$ cat config.mk
export PLATFORM = asap7
export DESIGN_NAME = branch_redirect_unit
export DESIGN_NICKNAME = d
export VERILOG_FILES = /design/src/rtl/branch_redirect_unit.sv
export SDC_FILE = /design/constraint.sdc
export NUM_CORES = 1
export LEC_CHECK = 0
export BUFFER_PORTS_ARGS = -buffer_cell BUFx4_ASAP7_75t_R
export CORE_MARGIN = 1
export CORE_UTILIZATION = 40
export CORNER = BC
export DETAILED_ROUTE_END_ITERATION = 16
export GPL_TIMING_DRIVEN = 0
export HOLD_SLACK_MARGIN = 15.0
export PLACE_DENSITY = 0.72
export SYNTH_ARGS = -nofsm -noshare
export SYNTH_HDL_FRONTEND = slang
export SYNTH_SLANG_ARGS = --single-unit
export TNS_END_PERCENT = 50
$ cat constraint.sdc
# times in ps, capacitances in fF
create_clock -name clk_i -period 680 [get_ports clk_i]
set_input_delay 102 -clock clk_i [delete_from_list [all_inputs] [get_ports clk_i]]
set_output_delay 102 -clock clk_i [all_outputs]
set_load 3 [all_outputs]
$ cat src/rtl/branch_redirect_unit.sv
// Resolves EX-stage branches and jumps, owns the fetch PC, and raises the pipeline flush.
// It also keeps branch and taken-transfer event counters for performance debug.
module branch_redirect_unit #(
  parameter logic [31:0] RESET_PC = 32'h0000_0000,
  parameter int          CNT_W    = 32
) (
  input  logic             clk_i,
  input  logic             rst_i,
  input  logic             stall_i,
  input  logic             ex_valid_i,
  input  logic             ex_is_br_i,
  input  logic             ex_is_jal_i,
  input  logic             ex_is_jalr_i,
  input  logic [2:0]       ex_funct3_i,
  input  logic [31:0]      ex_pc_i,
  input  logic [31:0]      ex_imm_i,
  input  logic [31:0]      ex_rs1_i,
  input  logic             br_less_i,
  input  logic             br_equal_i,
  output logic             br_unsign_o,
  output logic [31:0]      pc_o,
  output logic [31:0]      pc_plus4_o,
  output logic             flush_o,
  output logic             taken_o,
  output logic             misalign_o,
  output logic             illegal_br_o,
  output logic [CNT_W-1:0] br_cnt_o,
  output logic [CNT_W-1:0] taken_cnt_o
);

  logic        is_jalr;
  logic        is_jal;
  logic        is_br;
  logic        br_illegal;
  logic        cond;
  logic        taken;
  logic        redirect;
  logic        misalign_now;
  logic [31:0] target;

  // Flag priority: JALR over JAL over conditional branch
  assign is_jalr    = ex_valid_i & ex_is_jalr_i;
  assign is_jal     = ex_valid_i & ex_is_jal_i & ~ex_is_jalr_i;
  assign is_br      = ex_valid_i & ex_is_br_i & ~ex_is_jal_i & ~ex_is_jalr_i;
  assign br_illegal = is_br & (ex_funct3_i[2:1] == 2'b01);

  assign br_unsign_o = ex_funct3_i[1];

  always_comb begin
    cond = 1'b0;
    case (ex_funct3_i)
      3'b000:  cond = br_equal_i;
      3'b001:  cond = ~br_equal_i;
      3'b100,
      3'b110:  cond = br_less_i;
      3'b101,
      3'b111:  cond = ~br_less_i;
      default: cond = 1'b0;
    endcase
  end

  always_comb begin
    target = ex_pc_i + ex_imm_i;
    if (is_jalr) target = (ex_rs1_i + ex_imm_i) & ~32'h1;
  end

  assign taken        = is_jalr | is_jal | (is_br & cond);
  assign misalign_now = taken & target[1];
  assign redirect     = taken & ~target[1];

  assign taken_o    = taken;
  assign flush_o    = redirect;
  assign pc_plus4_o = pc_o + 32'd4;

  always_ff @(posedge clk_i or posedge rst_i) begin
    if (rst_i) begin
      pc_o         <= RESET_PC;
      misalign_o   <= 1'b0;
      illegal_br_o <= 1'b0;
      br_cnt_o     <= '0;
      taken_cnt_o  <= '0;
    end else begin
      if (redirect)     pc_o <= target;
      else if (!stall_i) pc_o <= pc_plus4_o;
      misalign_o   <= misalign_now;
      illegal_br_o <= br_illegal;
      // Counters track resolved events, independent of fetch stalls
      if (is_br && !br_illegal) br_cnt_o <= br_cnt_o + CNT_W'(1);
      if (taken)                taken_cnt_o <= taken_cnt_o + CNT_W'(1);
    end
  end

endmodule

==> load_flow_metrics.sql, run 1 <==
INSERT INTO impl_metrics (metric_group, metric, value, unit) VALUES
('flow_run', 'timing.max_cap.violations', '0', ''),
('finish', 'stdcell_count', '1687', ''),
('grt', 'number_of_global_route_vias_before_repair', '11378', ''),
('finish', 'num-fill-cells', '2001', ''),
('detailed_routing', 'per_cell_via_count_in_the_routed_design', '7.46', ''),
('timing', 'hold_vio_cnt_final', '0', ''),
('clock_tree', 'clock_tree_from_tritoncts', 'built', ''),
('floorplanning', 'core.rowCount', '72', ''),
('grt', 'routing_layer_with_the_top_usage_in_global_route', 'M2', ''),
('outcome', 'run_status', 'finished, final reports clean', ''),
('floorplanning', 'die_w', '21.8', 'um'),
('floorplanning', 'floorplan.die.height', '21.8', 'um'),
('logic_synthesis', 'seq_area_frac_synth', '23.5', '%'),
('timing', 'finalClockSkew', '4.86', 'ps'),
('logic_synthesis', 'synth.avg_cell_area', '0.128', 'um^2'),
('finish', 'num_antenna_cells', '0', ''),
('finish', 'post-route-util', '49.2', '%'),
('timing', 'finalSetupViolCount', '0', ''),
('logic_synthesis', 'synth_area_leaders', 'DFFASRHQNx1_ASAP7_75t_R 23%, XNOR2x2_ASAP7_75t_R 11%, XOR2x2_ASAP7_75t_R 8.5%, AND2x2_ASAP7_75t_R 7.9%, AO21x1_ASAP7_75t_R 6.5%', ''),
('timing', 'setup_total_negative_slack', '0', 'ps'),
('clock_tree', 'clock_path_buffers', '2', ''),
('pwr', 'power_leakage', '121', 'nW'),
('grt', 'grtUsagem4', '2.45', '%'),
('timing', 'fin_crit_period', '531', 'ps'),
('finish', 'nNetsFinal', '1648', ''),
('clock_tree', 'buffers_inserted_during_post_cts_setup_optimization', '0', ''),
('finish', 'seqCellArea', '36.8', 'um^2'),
('logic_synthesis', 'synth_common_cells', '141 x AND2x2_ASAP7_75t_R, 117 x AO21x1_ASAP7_75t_R, 113 x INVx1_ASAP7_75t_R', ''),
('pwr', 'switching_share', '40.1', '%'),
('hold_path', 'hold_path.class', 'reg -> reg', ''),
('clock_tree', 'cts_repair_resized_insts', '0', ''),
('pwr', 'vdd_drop_max', '1.87', 'mV'),
('pwr', 'power', '1.10', 'mW'),
('detailed_routing', 'detail_route.wl_per_cell', '2.37', 'um'),
('worst_setup_path', 'crit_path_max_fanout', '9', ''),
('detailed_routing', 'wl', '4000', 'um'),
('detailed_routing', 'num_vias', '12579', ''),
('timing', 'final_min_period_over_clock_period', '78.0', '%'),
('finish', 'area_growth', '20.3', '%'),
('floorplanning', 'floorplan.die_area', '475', 'um^2'),
('pwr', 'relative_contribution_of_the_clock_network_to_total_power', '11.2', '%'),
('detailed_routing', 'drt_drc_violations_left', '0', ''),
('worst_setup_path', 'setup.worst_path.class', 'reg -> out', ''),
('logic_synthesis', 'cells_after_synthesis', '1223', ''),
('logic_synthesis', 'synthDominantCellAreaShare', '23.5', '%'),
('detailed_routing', 'drt_pre_antenna_iters', '4', ''),
('clock_tree', 'clock_sinks', '97', ''),
('pwr', 'p_switching', '442', 'uW'),
('logic_synthesis', 'synth_warnings', '1', ''),
('pwr', 'seq_power_share', '26.4', '%'),
('timing', 'fmax', '1880', 'MHz'),
('grt', 'grt-ovfl-total', '0', ''),
('timing', 'slew_headroom', '73.5', '%'),
('placed_design', 'place_hpwl', '3420', 'um'),
('logic_synthesis', 'postSynthRegisterBits', '97', ''),
('logic_synthesis', 'async_flop_share', '100', '%'),
('logic_synthesis', 'ys_dominant_reg_cell', 'DFFASRHQNx1_ASAP7_75t_R', ''),
('logic_synthesis', 'post_synthesis_cell_area', '157', 'um^2'),
('clock_tree', 'cts-hold-fix-buffers', '0', ''),
('grt', 'grt_max_degree', '43', ''),
('grt', 'routing_usage_on_m3', '20.6', '%'),
('timing', 'grt_setup_unrepaired', 'no', ''),
('clock_tree', 'worstSkewPairLatency', '53', 'ps'),
('detailed_routing', 'detailedRoute.firstIterationViolations', '361', ''),
('pwr', 'cellPowerDensity', '5850', 'nW/um^2'),
('placed_design', 'globalplace.congestion', '0.608', ''),
('detailed_routing', 'route.antenna.remaining_nets', '0', ''),
('worst_setup_path', 'crit_arrival', '429', 'ps'),
('floorplanning', 'initial_utilization', '40.9', '%'),
('grt', 'groute.layer.m2.usage', '22.1', '%'),
('floorplanning', 'core', '383', 'um^2');
cell families (layout without fill, tap and decap cells):
| kind of cell | count (synthesis) | in the layout | share of synthesized area [%] |
|---|---|---|---|
| AND/OR/NAND/NOR | 401 | 401 | 23.6 |
| AO/OA/AOI/OAI | 294 | 294 | 22.0 |
| XOR/XNOR | 191 | 191 | 19.6 |
| buffers and inverters | 180 | 403 | 6.30 |
| flip-flops | 97 | 97 | 23.5 |
| adder cells (fa/ha/maj) | 58 | 58 | 4.95 |
| other | 2 | 99 | 0.0559 |
metal layers:
layer	vias to the layer above	routed length (um)
M4	141	437
M5	2	156
M1	4773	-
M7	-	4
M6	2	0
M2	6876	1430
M3	785	1960
stage by stage:
stage	setup WS, ps	area, um^2	hold slack (ps)
finish	149	188	38.7
global route	138	188	40.3
CTS	151	188	38.6
detailed placement	211	187	38.3
global placement	212	186	38.2
floorplan	238	161	36.9
critical path: stages, from the launching register on:
cell and delay, ps:
DFFASRHQNx1_ASAP7_75t_R 60, OR4x2_ASAP7_75t_R 46, OR5x1_ASAP7_75t_R 34, BUFx3_ASAP7_75t_R 20
OR4x1_ASAP7_75t_R 27, BUFx3_ASAP7_75t_R 19, OR3x1_ASAP7_75t_R 32, OR3x2_ASAP7_75t_R 37
OR3x1_ASAP7_75t_R 34, OR2x2_ASAP7_75t_R 22, XNOR2x2_ASAP7_75t_R 20, BUFx4_ASAP7_75t_R 19
worst paths after layout:
path                            startpoint         endpoint  cells past startpoint  slack [ps]
worst max-delay path               pc_o[2]   pc_plus4_o[31]                     11         149
worst min-delay path               pc_o[0]          pc_o[0]                      1          39
worst max register to register     pc_o[2]         pc_o[31]                     11         300
worst min register to register     pc_o[0]          pc_o[0]                      1          39
max in group asynchronous            rst_i          pc_o[8]                      3         548
min in group asynchronous            rst_i  taken_cnt_o[12]                      2          67
layout by cell type (no fill, tap or decap), types with 22 or more instances in the layout:
cell type	instances
MAJx2_ASAP7_75t_R	56
OR2x2_ASAP7_75t_R	40
OAI21x1_ASAP7_75t_R	28
XOR2x2_ASAP7_75t_R	83
OA21x2_ASAP7_75t_R	31
DFFASRHQNx1_ASAP7_75t_R	97
AO221x1_ASAP7_75t_R	25
NAND2x1_ASAP7_75t_R	22
BUFx2_ASAP7_75t_R	65
AND3x1_ASAP7_75t_R	52
AND4x1_ASAP7_75t_R	26
AO21x1_ASAP7_75t_R	117
OA211x2_ASAP7_75t_R	28
BUFx4_ASAP7_75t_R	214
TIEHIx1_ASAP7_75t_R	97
AND2x2_ASAP7_75t_R	141
XNOR2x2_ASAP7_75t_R	106
OR4x1_ASAP7_75t_R	25
OR3x1_ASAP7_75t_R	53
INVx1_ASAP7_75t_R	112
area by class of cell:
| class | count | share of cell area [%] |
|---|---|---|
| sequential | 97 | 19.5 |
| clock inverter | 6 | 0.441 |
| multi-input combinational | 944 | 58.3 |
| timing repair buffer | 207 | 11.4 |
| tap | 144 | 2.23 |
| clock buffer | 10 | 0.526 |
| inverter | 113 | 2.63 |
| buffer | 67 | 2.62 |
| tie | 99 | 2.30 |
state kept, by name, indices dropped and copies added, names as in the netlist:
name          flops
pc_o             31
illegal_br_o      1
misalign_o        1
taken_cnt_o      32
br_cnt_o         32
power by group through the flow:
| stage | clock network (mW) | registers, mW | logic (mW) |
|---|---|---|---|
| 5_1_grt | 0.132 | 0.294 | 0.713 |
| 6_report | 0.124 | 0.291 | 0.688 |
| 4_1_cts | 0.127 | 0.290 | 0.690 |
| 3_3_place_gp | 0 | 0.297 | 0.684 |
| 2_1_floorplan | 0 | 0.292 | 0.482 |
| 3_5_place_dp | 0 | 0.296 | 0.689 |
Power figures use the tool's default switching activity.
==> inputs of run 2 (changes only) <==
Settings changed: PLACE_DENSITY 0.72 to 0.75.
Clock period 680 ps to 445 ps, I/O delays scaled along.
==> load_flow_metrics.sql, run 2 (synthesis gave the netlist of run 1 again) <==
INSERT INTO impl_metrics (metric_group, metric, value, unit) VALUES
('pwr', 'cellPowerDensity', '8970', 'nW/um^2'),
('clock_tree', 'worstSkewPairLatency', '51', 'ps'),
('detailed_routing', 'drt_drc_violations_left', '0', ''),
('worst_setup_path', 'crit_arrival', '371', 'ps'),
('timing', 'tightest_slew', '85.0', 'ps'),
('clock_tree', 'clock_tree_from_tritoncts', 'built', ''),
('worst_setup_path', 'timing.critical_path.from_type', 'register', ''),
('worst_setup_path', 'rrSetupSlack', '79', 'ps'),
('floorplanning', 'floorplan.io_pins', '241', ''),
('hold_path', 'hp-start', 'ex_funct3_i[1]', ''),
('worst_setup_path', 'cp-end-kind', 'primary output', ''),
('placed_design', 'post-place-cells', '1671', ''),
('hold_path', 'hold_path.class', 'in -> reg', ''),
('worst_setup_path', 'ff2ff_path_depth', '9', ''),
('detailed_routing', 'drt_pre_antenna_iters', '4', ''),
('hold_path', 'worstHoldEndpoint', 'illegal_br_o', ''),
('pwr', 'power_leakage', '123', 'nW'),
('floorplanning', 'floorplan.die.height', '21.8', 'um'),
('worst_setup_path', 'critical_path.cell_chain', 'OR4x2, OR5x1, BUFx6f, OR4x1, BUFx6f, OR3x2, OR3x2, OR3x2, OR2x2, XNOR2x2, BUFx4', ''),
('hold_path', 'whs_path_depth', '2', ''),
('floorplanning', 'die_w', '21.8', 'um'),
('floorplanning', 'core', '383', 'um^2'),
('floorplanning', 'core.rowCount', '72', ''),
('worst_setup_path', 'crit_path_max_fanout', '6', ''),
('worst_setup_path', 'timing.critical_path.slowest_stage_cell', 'DFFASRHQNx1_ASAP7_75t_R', ''),
('worst_setup_path', 'rr_endpoint', 'br_cnt_o[31]', ''),
('timing', 'finalSetupViolCount', '0', ''),
('finish', 'reg_top3', 'br_cnt_o (32), taken_cnt_o (32), pc_o (31)', ''),
('timing', 'finalClockSkew', '4.35', 'ps'),
('clock_tree', 'clockRootBuffer', 'BUFx4_ASAP7_75t_R', ''),
('detailed_routing', 'routedLengthm2', '1440', 'um'),
('grt', 'grt_max_degree', '42', ''),
('finish', 'drive_gt1_share', '53.0', '%'),
('detailed_routing', 'route.antenna.remaining_nets', '0', ''),
('detailed_routing', 'wl', '4030', 'um'),
('finish', 'stdcell_count', '1698', ''),
('detailed_routing', 'dr_wl_m3', '1960', 'um'),
('finish', 'layout_common_cells', '214 x BUFx4_ASAP7_75t_R, 141 x AND2x2_ASAP7_75t_R, 117 x AO21x1_ASAP7_75t_R', ''),
('timing', 'hold_vio_cnt_final', '0', ''),
('timing', 'finalMaxSlewViolations', '0', ''),
('timing', 'fmax', '2290', 'MHz'),
('finish', 'nNetsFinal', '1659', ''),
('placed_design', 'io_buffer_count', '205', ''),
('timing', 'slew_headroom', '73.4', '%'),
('worst_setup_path', 'cell_class_contributing_the_biggest_share_of_worst_path_delay', 'simple AND/OR/NAND/NOR gates', ''),
('detailed_routing', 'per_cell_via_count_in_the_routed_design', '7.47', ''),
('timing', 'setup_total_negative_slack', '0', 'ps'),
('floorplanning', 'initial_utilization', '40.9', '%'),
('finish', 'num_antenna_cells', '0', ''),
('placed_design', 'place_hpwl', '3430', 'um'),
('outcome', 'run_status', 'finished, final reports clean', ''),
('detailed_routing', 'detailedRoute.firstIterationViolations', '266', ''),
('grt', 'grt-ovfl-total', '0', ''),
('timing', 'fin_crit_period', '438', 'ps'),
('finish', 'post-route-util', '49.5', '%'),
('floorplanning', 'floorplan.die_area', '475', 'um^2'),
('detailed_routing', 'detail_route.wl_per_cell', '2.37', 'um'),
('worst_setup_path', 'setup.worst_path.class', 'reg -> out', ''),
('timing', 'final_min_period_over_clock_period', '98.3', '%'),
('worst_setup_path', 'required', '378', 'ps'),
('worst_setup_path', 'critical_path.max_stage_delay', '49', 'ps'),
('timing', 'grt_setup_unrepaired', 'no', ''),
('worst_setup_path', 'crit_top_cell', 'OR3x2_ASAP7_75t_R', ''),
('detailed_routing', 'dr_wl_m4', '447', 'um'),
('clock_tree', 'cts_inserted_buffers', '9', ''),
('worst_setup_path', 'regToRegStartpoint', 'br_cnt_o[11]', ''),
('flow_run', 'timing.max_cap.violations', '0', ''),
('grt', 'grt_pass1_wl', '6100', 'um'),
('grt', 'grtUsageTotal', '9.98', '%'),
('clock_tree', 'clk_transition_reported_paths', '23', 'ps'),
('worst_setup_path', 'path_buf_inv', '3', ''),
('finish', 'area_growth', '21.1', '%'),
('clock_tree', 'clock_path_buffers', '2', ''),
('placed_design', 'globalplace.congestion', '0.617', ''),
('clock_tree', 'htree_levels', '3', ''),
('finish', 'mostFrequentLayoutCell', 'BUFx4_ASAP7_75t_R', ''),
('grt', 'number_of_global_route_vias_before_repair', '11733', ''),
('detailed_routing', 'num_vias', '12678', ''),
('pwr', 'vdd_drop_max', '2.44', 'mV'),
('clock_tree', 'clock_sinks', '97', '');
run 2: metal layers:
metal / track usage [%] / up-vias / share of wire [%]
M5: 2.89 / 8 / 4.2
M2: 22.1 / 6854 / 36
M6: 0 / 2 / 0
M4: 2.74 / 170 / 11
M3: 20.7 / 849 / 49
M1: - / 4795 / -
M7: 0.118 / - / 0.12
run 2: repair_timing:
action,in CTS,in global routing
gates resized for setup,4,0
endpoints found under the setup margin,3,1
pin swaps,3,3
hold buffers,0,0
setup buffers,5,6
run 2: worst max-delay path by stage:
stage                       start        endpoint  slack (ps)  cells after the start
final                     pc_o[4]  pc_plus4_o[31]           7                     11
after global routing      pc_o[4]  pc_plus4_o[31]           1                     11
after CTS                 pc_o[4]  pc_plus4_o[31]         0.5                     11
after detailed placement  pc_o[2]  pc_plus4_o[31]           8                     11
after global placement    pc_o[2]  pc_plus4_o[31]          10                     11
after floorplan           pc_o[2]  pc_plus4_o[31]          38                     10
run 2: cell type report:
| type | instances | area [um^2] |
|---|---|---|
| Buffer | 67 | 5.04 |
| Tie cell | 99 | 4.33 |
| Sequential cell | 97 | 36.8 |
| Clock inverter | 5 | 0.642 |
| Clock buffer | 11 | 1.33 |
| Timing Repair Buffer | 218 | 22.5 |
| Inverter | 113 | 4.96 |
| Fill cell | 1989 | 193 |
| Multi-Input combinational cell | 944 | 110 |
| Tap cell | 144 | 4.20 |
run 2: worst register-to-register path, delay by kind of cell, from the launching register on:
family | cells | stage delay (ps)
and+or+nand+nor | 8 | 286
DFF | 1 | 57
xor gates and xnor gates | 1 | 10
run 2: where the power goes:
| part | internal (mW) | total, mW | switching [mW] | leakage, nW |
|---|---|---|---|---|
| combinational | 0.585 | 1.06 | 0.477 | 110 |
| clock | 0.0814 | 0.199 | 0.118 | 1.39 |
| sequential | 0.366 | 0.441 | 0.0745 | 11.2 |
| total | 1.03 | 1.70 | 0.669 | 123 |
run 2: per-stage QoR:
stage	area, um^2	total power [mW]	setup slack, ps	hold WS [ps]
finish	190	1.70	7.38	31.8
global route	190	1.76	1.28	28.2
CTS	189	1.71	0.506	29.1
detailed placement	187	1.50	8.15	38.5
global placement	186	1.50	9.56	38.3
floorplan	161	1.18	38.0	36.9
==> inputs of run 3 (changes only) <==
Settings changed: CORE_ASPECT_RATIO from default to 0.8.
==> load_flow_metrics.sql, run 3 (synthesis gave the netlist of run 1 again) <==
INSERT INTO impl_metrics (metric_group, metric, value, unit) VALUES
('placed_design', 'dpl-instance-area', '186', 'um^2'),
('outcome', 'run_status', 'finished, final reports clean', ''),
('worst_setup_path', 'crit_top_cell', 'OR3x2_ASAP7_75t_R', ''),
('finish', 'stdcell_count', '1678', ''),
('timing', 'fmax', '2300', 'MHz'),
('clock_tree', 'htree_levels', '3', ''),
('finish', 'area_growth', '20.6', '%'),
('timing', 'finalMaxSlewViolations', '0', ''),
('finish', 'final_area', '189', 'um^2'),
('floorplanning', 'core', '388', 'um^2'),
('finish', 'layout_common_cells', '205 x BUFx4_ASAP7_75t_R, 141 x AND2x2_ASAP7_75t_R, 117 x AO21x1_ASAP7_75t_R', ''),
('placed_design', 'place_hpwl', '3440', 'um'),
('clock_tree', 'clock_path_buffers', '2', ''),
('finish', 'drive_gt1_share', '52.8', '%'),
('worst_setup_path', 'critical_path.cell_chain', 'OR4x2, OR5x1, BUFx3, OR4x1, BUFx3, OR3x2, OR3x2, OR3x2, OR2x2, XNOR2x2, BUFx4', ''),
('worst_setup_path', 'required', '378', 'ps'),
('worst_setup_path', 'critical_path.max_stage_delay', '43', 'ps'),
('placed_design', 'post-place-cells', '1657', ''),
('detailed_routing', 'detailedRoute.firstIterationViolations', '290', ''),
('timing', 'finalSetupViolCount', '0', ''),
('timing', 'grt_setup_unrepaired', 'no', ''),
('floorplanning', 'floorplan.io_pins', '241', ''),
('grt', 'grtUsageTotal', '9.97', '%'),
('worst_setup_path', 'cp-end-kind', 'primary output', ''),
('pwr', 'cellPowerDensity', '9160', 'nW/um^2'),
('finish', 'num-fill-cells', '1977', ''),
('detailed_routing', 'routedLengthm2', '1540', 'um'),
('floorplanning', 'die_w', '24.1', 'um'),
('detailed_routing', 'route.antenna.remaining_nets', '0', ''),
('timing', 'setup_total_negative_slack', '0', 'ps'),
('grt', 'grt_pass1_wl', '6040', 'um'),
('hold_path', 'worstHoldEndpoint', 'pc_o[0]', ''),
('pwr', 'power_leakage', '122', 'nW'),
('detailed_routing', 'dr_wl_m4', '550', 'um'),
('grt', 'grt-ovfl-total', '0', ''),
('worst_setup_path', 'rr_endpoint', 'br_cnt_o[31]', ''),
('timing', 'slew_headroom', '79.5', '%'),
('placed_design', 'io_buffer_count', '205', ''),
('worst_setup_path', 'crit_arrival', '367', 'ps'),
('detailed_routing', 'detail_route.wl_per_cell', '2.39', 'um'),
('floorplanning', 'floorplan.die_area', '475', 'um^2'),
('grt', 'grt_max_degree', '44', ''),
('floorplanning', 'initial_utilization', '40.4', '%'),
('detailed_routing', 'wl', '4010', 'um'),
('worst_setup_path', 'timing.critical_path.slowest_stage_cell', 'DFFASRHQNx1_ASAP7_75t_R', ''),
('floorplanning', 'floorplan.die.height', '19.7', 'um'),
('detailed_routing', 'dr_top_layer', 'M5', ''),
('finish', 'reg_top3', 'br_cnt_o (32), taken_cnt_o (32), pc_o (31)', ''),
('timing', 'final_min_period_over_clock_period', '97.6', '%'),
('hold_path', 'hp-start', 'pc_o[0]', ''),
('worst_setup_path', 'ff2ff_path_depth', '9', ''),
('clock_tree', 'clock_tree_from_tritoncts', 'built', ''),
('detailed_routing', 'drt_pre_antenna_iters', '4', ''),
('worst_setup_path', 'crit_path_max_fanout', '9', ''),
('hold_path', 'whs_path_depth', '1', ''),
('finish', 'multi_input_logic_area', '110', 'um^2'),
('finish', 'mostFrequentLayoutCell', 'BUFx4_ASAP7_75t_R', ''),
('clock_tree', 'clk_transition_reported_paths', '13', 'ps'),
('worst_setup_path', 'timing.critical_path.from_type', 'register', ''),
('clock_tree', 'clockRootBuffer', 'BUFx8_ASAP7_75t_R', ''),
('detailed_routing', 'drt_drc_violations_left', '0', ''),
('timing', 'finalClockSkew', '2.66', 'ps'),
('detailed_routing', 'dr_wl_m3', '1730', 'um'),
('clock_tree', 'cts-hold-fix-buffers', '0', ''),
('finish', 'seqCellArea', '36.8', 'um^2'),
('timing', 'tightest_slew', '65.5', 'ps'),
('placed_design', 'globalplace.congestion', '0.566', ''),
('timing', 'fin_crit_period', '434', 'ps'),
('hold_path', 'hold_path.class', 'reg -> reg', ''),
('worst_setup_path', 'rrSetupSlack', '82', 'ps'),
('finish', 'nNetsFinal', '1656', ''),
('floorplanning', 'core.rowCount', '65', ''),
('grt', 'number_of_global_route_vias_before_repair', '11280', ''),
('detailed_routing', 'per_cell_via_count_in_the_routed_design', '7.62', ''),
('clock_tree', 'clock_sinks', '97', ''),
('finish', 'num_antenna_cells', '0', ''),
('worst_setup_path', 'setup.worst_path.class', 'reg -> out', ''),
('flow_run', 'timing.max_cap.violations', '0', ''),
('worst_setup_path', 'regToRegStartpoint', 'br_cnt_o[10]', ''),
('clock_tree', 'cts_inserted_buffers', '9', ''),
('timing', 'hold_vio_cnt_final', '0', ''),
('clock_tree', 'worstSkewPairLatency', '42', 'ps'),
('pwr', 'vdd_drop_max', '6.25', 'mV'),
('detailed_routing', 'num_vias', '12790', '');
## run 3: through the flow
stage | hold slack [ps] | setup slack [ps] | utilization (%) | total power [mW]
after floorplan | 36.9 | 38.0 | - | 1.18
after global placement | 39.3 | 10.8 | 47.9 | 1.50
after detailed placement | 39.2 | 8.46 | 48.0 | 1.51
after CTS | 39.4 | 7.26 | 48.7 | 1.73
after global routing | 38.7 | 0.743 | 48.7 | 1.79
final | 39.2 | 10.9 | 48.7 | 1.73
## run 3: worst max path at each step
stage,slack (ps),cells past startpoint,endpoint,start
2_1_floorplan,38,10,pc_plus4_o[31],pc_o[2]
4_1_cts,7,11,pc_plus4_o[31],pc_o[3]
3_3_place_gp,11,11,pc_plus4_o[31],pc_o[2]
5_1_grt,0.7,11,pc_plus4_o[31],pc_o[2]
3_5_place_dp,8,11,pc_plus4_o[31],pc_o[2]
6_report,11,11,pc_plus4_o[31],pc_o[2]
## run 3: power by group
| part | total (mW) | leakage [nW] | internal, mW | switching, mW |
|---|---|---|---|---|
| sequential | 0.441 | 11.2 | 0.369 | 0.0720 |
| combinational | 1.07 | 109 | 0.589 | 0.486 |
| clock | 0.215 | 1.69 | 0.105 | 0.110 |
| total | 1.73 | 122 | 1.06 | 0.668 |
## run 3: layout make-up
cell class	count	share of cell area, %
Tie cell	99	2.29
Clock buffer	10	0.926
Multi-Input combinational cell	944	58.2
Tap cell	130	2.01
Clock inverter	3	0.123
Sequential cell	97	19.5
Inverter	113	2.62
Timing Repair Buffer	215	11.8
Buffer	67	2.61
## run 3: critical path, delay by kind of cell (launching register included)
| family | cells | cell delay (ps) |
|---|---|---|
| xor+xnor | 1 | 20 |
| flops | 1 | 43 |
| buf+inv | 3 | 58 |
| simple gates | 7 | 201 |
## run 3: timing repair
| action | CTS | global route |
|---|---|---|
| gates resized for setup | 2 | 0 |
| setup buffers | 6 | 2 |
| cloned | 0 | 0 |
| pin swaps | 2 | 1 |
| setup endpoints to repair | 3 | 1 |
## run 3: layer usage
metal,vias up,track usage (%)
M1,4786,-
M2,6966,24.9
M3,898,17.9
M4,140,3.07
M5,0,3.18
M6,0,0
M7,-,0
